## src/rtl/rx_pkt_buffer_ctrl.sv

```systemverilog
// rx_pkt_buffer_ctrl
//   Packet-level address controller for a byte-wide packet RAM shared by one
//   producer (RX side) and one consumer. Bytes are written speculatively; the
//   write pointer is committed (its last-byte address pushed into a small
//   end-pointer FIFO) only at end-of-packet. Abort, restart and overflow roll
//   the write pointer back to the packet start, so the consumer only ever sees
//   whole, good packets.
//
// Ports
//   clk, rst        system clock, synchronous active-high reset
//   wr_sop/valid/eop/abort  producer byte qualifiers (sop/eop qualified by valid)
//   wr_ready        controller can accept a byte this cycle
//   mem_wr_en       RAM write strobe (combinational, accepted byte)
//   mem_wr_addr     RAM write address
//   pkt_drop        one-cycle pulse in the cycle a packet is discarded
//   rd_req          consumer takes the byte at mem_rd_addr
//   rd_pkt_avail    at least one committed, unread packet
//   rd_last         mem_rd_addr holds the last byte of the current packet
//   mem_rd_addr     RAM read address
//
// state | meaning
// IDLE  | between packets, waiting for a sop byte
// WRITE | packet in progress, bytes written from start_ptr onward
// DROP  | packet discarded, swallowing bytes until eop or abort
module rx_pkt_buffer_ctrl #(
  parameter int ADDR_BITS = 6,
  parameter int PKT_DEPTH = 4
) (
  input  logic                 clk,
  input  logic                 rst,
  input  logic                 wr_sop,
  input  logic                 wr_valid,
  input  logic                 wr_eop,
  input  logic                 wr_abort,
  output logic                 wr_ready,
  output logic                 mem_wr_en,
  output logic [ADDR_BITS-1:0] mem_wr_addr,
  output logic                 pkt_drop,
  input  logic                 rd_req,
  output logic                 rd_pkt_avail,
  output logic                 rd_last,
  output logic [ADDR_BITS-1:0] mem_rd_addr
);

  localparam int IDX_BITS = (PKT_DEPTH > 1) ? $clog2(PKT_DEPTH) : 1;
  localparam int CNT_BITS = $clog2(PKT_DEPTH + 1);

  typedef enum logic [1:0] {IDLE, WRITE, DROP} state_t;

  state_t               state, state_nxt;
  logic [ADDR_BITS-1:0] wr_ptr, wr_ptr_nxt;
  logic [ADDR_BITS-1:0] start_ptr, start_ptr_nxt;
  logic [ADDR_BITS-1:0] rd_ptr;
  logic [ADDR_BITS-1:0] wr_addr;
  logic [ADDR_BITS-1:0] push_val;
  logic [ADDR_BITS-1:0] used;
  logic [ADDR_BITS-1:0] end_fifo [PKT_DEPTH];
  logic [IDX_BITS-1:0]  head, tail;
  logic [CNT_BITS-1:0]  count;
  logic                 full, push, pop, push_ok, rd_take;

  function automatic logic [IDX_BITS-1:0] idx_inc(input logic [IDX_BITS-1:0] i);
    return (i == IDX_BITS'(PKT_DEPTH - 1)) ? '0 : i + IDX_BITS'(1);
  endfunction

  // One slot is kept empty so that wr_ptr == rd_ptr always means empty.
  assign used         = wr_ptr - rd_ptr;
  assign full         = (used == {ADDR_BITS{1'b1}});
  assign rd_pkt_avail = (count != '0);
  assign rd_last      = rd_pkt_avail && (rd_ptr == end_fifo[head]);
  assign rd_take      = rd_req && rd_pkt_avail;
  assign pop          = rd_take && rd_last;
  // A same-cycle pop makes room for the commit being checked.
  assign push_ok      = (count != CNT_BITS'(PKT_DEPTH)) || pop;
  assign wr_ready     = (state != DROP) && !full;
  assign mem_wr_addr  = wr_addr;
  assign mem_rd_addr  = rd_ptr;

  always_ff @(posedge clk) begin
    if (rst) begin
      state     <= IDLE;
      wr_ptr    <= '0;
      start_ptr <= '0;
      rd_ptr    <= '0;
      head      <= '0;
      tail      <= '0;
      count     <= '0;
      for (int i = 0; i < PKT_DEPTH; i++) end_fifo[i] <= '0;
    end else begin
      state     <= state_nxt;
      wr_ptr    <= wr_ptr_nxt;
      start_ptr <= start_ptr_nxt;
      if (rd_take) rd_ptr <= rd_ptr + ADDR_BITS'(1);
      if (push) begin
        end_fifo[tail] <= push_val;
        tail           <= idx_inc(tail);
      end
      if (pop) head <= idx_inc(head);
      if (push && !pop)      count <= count + CNT_BITS'(1);
      else if (pop && !push) count <= count - CNT_BITS'(1);
    end
  end

  always_comb begin
    state_nxt     = state;
    wr_ptr_nxt    = wr_ptr;
    start_ptr_nxt = start_ptr;
    wr_addr       = wr_ptr;
    push_val      = wr_ptr;
    mem_wr_en     = 1'b0;
    pkt_drop      = 1'b0;
    push          = 1'b0;
    case (state)
      IDLE: begin
        if (wr_valid && wr_sop) begin
          start_ptr_nxt = wr_ptr;
          if (full) begin
            pkt_drop = 1'b1;
            if (!wr_eop) state_nxt = DROP;
          end else if (wr_eop && !push_ok) begin
            pkt_drop = 1'b1;
          end else begin
            mem_wr_en  = 1'b1;
            wr_ptr_nxt = wr_ptr + ADDR_BITS'(1);
            if (wr_eop) push = 1'b1;
            else        state_nxt = WRITE;
          end
        end
      end
      WRITE: begin
        if (wr_abort) begin
          wr_ptr_nxt = start_ptr;
          pkt_drop   = 1'b1;
          state_nxt  = IDLE;
        end else if (wr_valid && wr_sop) begin
          // Restart: the old packet is dropped and the new one reuses its
          // start address in the same cycle. Space below start_ptr is never
          // full while a packet is in progress, so only the commit can fail.
          pkt_drop = 1'b1;
          wr_addr  = start_ptr;
          if (wr_eop && !push_ok) begin
            wr_ptr_nxt = start_ptr;
            state_nxt  = IDLE;
          end else begin
            mem_wr_en  = 1'b1;
            wr_ptr_nxt = start_ptr + ADDR_BITS'(1);
            push_val   = start_ptr;
            push       = wr_eop;
            state_nxt  = wr_eop ? IDLE : WRITE;
          end
        end else if (wr_valid) begin
          if (full || (wr_eop && !push_ok)) begin
            wr_ptr_nxt = start_ptr;
            pkt_drop   = 1'b1;
            state_nxt  = wr_eop ? IDLE : DROP;
          end else begin
            mem_wr_en  = 1'b1;
            wr_ptr_nxt = wr_ptr + ADDR_BITS'(1);
            if (wr_eop) begin
              push      = 1'b1;
              state_nxt = IDLE;
            end
          end
        end
      end
      DROP: begin
        if (wr_abort || (wr_valid && wr_eop)) state_nxt = IDLE;
      end
      default: state_nxt = IDLE;
    endcase
  end

endmodule

```

## config.mk

```make
export PLATFORM = asap7
export DESIGN_NAME = rx_pkt_buffer_ctrl
export DESIGN_NICKNAME = d
export VERILOG_FILES = /design/src/rtl/rx_pkt_buffer_ctrl.sv
export SDC_FILE = /design/constraint.sdc
export NUM_CORES = 1
export LEC_CHECK = 0
export BUFFER_PORTS_ARGS = -buffer_cell BUFx2_ASAP7_75t_R
export CAP_MARGIN = 20
export CORE_AREA = 1 1 11 11.2
export CORNER = TC
export CTS_CLUSTER_DIAMETER = 8
export DETAILED_ROUTE_END_ITERATION = 16
export DIE_AREA = 0 0 12 12.2
export PLACE_DENSITY_LB_ADDON = 0.15
export SETUP_SLACK_MARGIN = 15.0
export SLEW_MARGIN = 10
export SYNTH_ARGS = -nofsm -noshare
export SYNTH_HDL_FRONTEND = slang
export SYNTH_SLANG_ARGS = --single-unit
```

## constraint.sdc

```tcl
# times in ps, capacitances in fF
create_clock -name clk -period 1110 [get_ports clk]
set_input_delay 166.5 -clock clk [delete_from_list [all_inputs] [get_ports clk]]
set_output_delay 166.5 -clock clk [all_outputs]
set_load 2 [all_outputs]
```

==> summary.md <==
| Metric | Value |
|---|---|
| Status | complete, no violations |
| Antenna viol nets, final | 0 |
| WP data required | 944 ps |
| Worst-margin pin slew | 146 ps |
| Final Hold Fails | 0 |
| Ports | 24 |
| Maximum VDD drop | 830 uV |
| DRT iter0 DRCs | 63 |
| Net Count, Synth | 443 |
| WS Path Type | register to output pin |
| Pin count of the biggest net entering global routing | 37 |
| Sum Neg Setup Slack | 0 ps |
| Vias per cell | 7.40 |
| Unrepaired setup endpoints after global routing | no |
| Chip width | 12 um |
| Most common cell after layout, fill and taps aside | DFFHQNx1 |
| Setup ws final | 356 ps |
| Register area | 15.5 sq um |
| Total Power | 0.158 mW |
| Number of diodes | 0 |
| # rows | 37 |
| Relative slew slack | 54.5% |
| Detailed-route wire length per cell | 2.06 um |
| CP max FO | 25 |
| Worst path slowest cell | DFFHQNx1 |
| Root Driver | BUFx2 |
| Kind of cell adding the most delay to the critical path | compound AO/OA/AOI/OAI gates |
| H-Tree Depth | 2 |
| Nets@finish | 444 |
| Final period util | 67.9% |
| Clock sink count | 53 |
| Buffers on Ports | 23 |
| Final min period | 754 ps |
| Yosys cell types | 36 |
| Fill cell count | 549 |
| Register area share after synthesis | 29.2% |
| Vias | 3783 |
| Synth Flop Type | DFFHQNx1 |
| Initial core utilization | 53.3% |
| Max Slew Vio Count | 0 |
| Syn Inst Count | 435 |
| Fin Hold WS | 65.7 ps |
| Net switching power figure | 0.0554 mW |
| Clock Power Share | 19.1% |
| Number of global-route vias before repair | 3510 |
| PostCTS Resize Cnt | 0 |
| Die Y-Extent | 12.2 um |
| Number of detailed-route iterations in the first pass | 3 |
| Cts hold-fix bufs | 0 |
| Most used cell, CP | OR4x1 |
| All-Layer GR Usage | 8.95% |
| Remaining global-route overflow | 0 |
| Max Freq | 1330 MHz |
| Worst-case clock buffer depth | 2 |
| Post-DP HPWL | 785 um |
| Max stage delay on crit path | 119 ps |
| CP Capture Type | output pin |
| Yosys warning count | 1 |
| Switching Fraction | 35.1% |
| CORE AREA | 99.3 sq um |
| Setup Buffers After CTS | 0 |
| Fraction of power consumed by sequential logic | 43.3% |
| CP bufs+invs | 2 |
| Max-cap violations | 0 |
| WL final | 1050 um |
| Area occupied by multi-input gates | 33.2 sq um |
| Synthesized area | 52.9 sq um |
| Int Pwr | 0.103 mW |
| Logic pwr share | 37.6% |
| First-pass GRT wire length | 1710 um |
| # DRC | 0 |
| CTS tree | built |
| Syn avg cell area | 0.122 sq um |
| Most used cells in the layout excluding fill and tap cells | 53 x DFFHQNx1, 43 x AO21x1, 35 x INVx1 |
| Share of cells above drive strength 1 | 32.7% |
| FF+latch count, synth | 53 |
| Lkg Pwr | 54.2 nW |
| CTS Buf Count | 5 |
| GPL Wtd Cong | 0.529 |
| Async S/R FF share, synth | 0% |
| Die area | 146 sq um |
| Tightest Hold Check Type | register to register |
| Clock slew at reported path FFs | 45 ps |
| Setup Viol. Count Final | 0 |
| Worst EP arrival | 587 ps |
| CP Launch Type | register |
| Pwr Density | 2870 nW/um^2 |
| Clock Latency Late Sink | 64 ps |
| Worst clock skew | 7.39 ps |
| Worst-path cell chain | INVx2 > AO21x1 > AO32x1 > OR4x1 > OR4x1 > OA31x2 > OR2x2 > MAJx2 > AO22x1 > AND2x2 > BUFx2 |
| Area delta synth->final | 3.91% |
| DP Worst Slack | 436 ps |
[Yosys cell counts (2+ instances only)]
cell / count / share of area, %
XOR2x2: 4 / 1.2
AOI211x1: 3 / 0.99
NAND3x1: 3 / 0.91
OAI21x1: 26 / 5.7
AND2x2: 29 / 4.8
BUFx2: 22 / 3.0
OR2x2: 9 / 1.5
OR4x2: 2 / 0.44
AO32x1: 6 / 1.3
OA21x2: 32 / 6.2
BUFx3: 4 / 0.66
DFFHQNx1: 53 / 29
AO221x1: 4 / 1.1
NOR2x1: 8 / 1.3
NAND2x1: 33 / 5.5
AO21x1: 43 / 7.1
AOI21x1: 3 / 0.66
AND4x1: 6 / 1.2
BUFx6f: 3 / 0.83
AND3x1: 18 / 3.0
OA211x2: 14 / 3.1
XNOR2x2: 15 / 4.5
NOR3x1: 9 / 2.7
INVx1: 35 / 2.9
OR5x1: 2 / 0.44
AO22x1: 2 / 0.50
OR3x1: 30 / 5.0
INVx2: 2 / 0.22
OR4x1: 8 / 1.5
[registers in the layout, summed over array words and instances (netlist names), named ones only]
signal,cells
head,2
start_ptr,6
mem_rd_addr,6
wr_ptr,6
tail,2
end_fifo,24
count,3
state,2
[final cells by class]
type / count / share of cell area (%)
Multi-Input combinational cell: 315 / 60.3
Sequential cell: 53 / 28.1
Tap cell: 74 / 3.92
Timing Repair Buffer: 24 / 3.21
Inverter: 37 / 3.00
Clock buffer: 8 / 1.46
[power groups by stage]
stage / Combinational (mW) / Clock (mW) / Sequential, mW
floorplan: 0.0551 / 0 / 0.0682
global placement: 0.0588 / 0 / 0.0710
detailed placement: 0.0591 / 0 / 0.0710
CTS: 0.0594 / 0.0304 / 0.0683
global route: 0.0623 / 0.0323 / 0.0687
finish: 0.0594 / 0.0302 / 0.0683
[per-stage QoR]
stage | instances | util (%) | instance area (sq um)
6_report | 511 | 55.4 | 55.0
5_1_grt | 511 | 55.4 | 55.0
4_1_cts | 511 | 55.4 | 55.0
3_5_place_dp | 503 | 54.6 | 54.2
3_3_place_gp | 503 | 54.6 | 54.2
2_1_floorplan | 435 | - | 52.9
[per-layer routing]
layer / GRT usage [%] / wire length (um) / up-vias
M7: 0 / 0 / -
M2: 19.8 / 415 / 2085
M4: 2.49 / 74 / 23
M5: 1.85 / 19 / 0
M3: 19.1 / 545 / 157
M6: 0 / 0 / 0
M1: - / - / 1518
[worst paths after layout]
kind | from | end | slack [ps] | depth (start not counted)
max | register | pkt_drop | 356 | 11
max reg2reg | register | count[2]$_SDFFE_PP0P_ | 527 | 13
min | end_fifo[2][2]$_SDFFCE_PN0P_ | end_fifo[2][2]$_SDFFCE_PN0P_ | 66 | 2
min reg2reg | end_fifo[2][2]$_SDFFCE_PN0P_ | end_fifo[2][2]$_SDFFCE_PN0P_ | 66 | 2
[worst register-to-register path, stage delays in order (launching register included)]
cell      delay [ps]
DFFHQNx1         119
INVx2             44
AO21x1            34
AO32x1            32
OR4x1             33
OR4x1             43
OA31x2            62
NOR3x1            48
AND2x2            34
FAx1              24
OR3x1             36
OA21x2            19
XNOR2x2           28
AND2x2            19
[cell families after synthesis]
family	count (synthesis)	synth area share, %
flops	53	29.2
xor+xnor	19	5.76
simple gates	157	28.2
fa+ha+maj	2	0.634
compound gates	137	28.1
buf+inv	67	8.13
(Power assumes the default switching activity.)
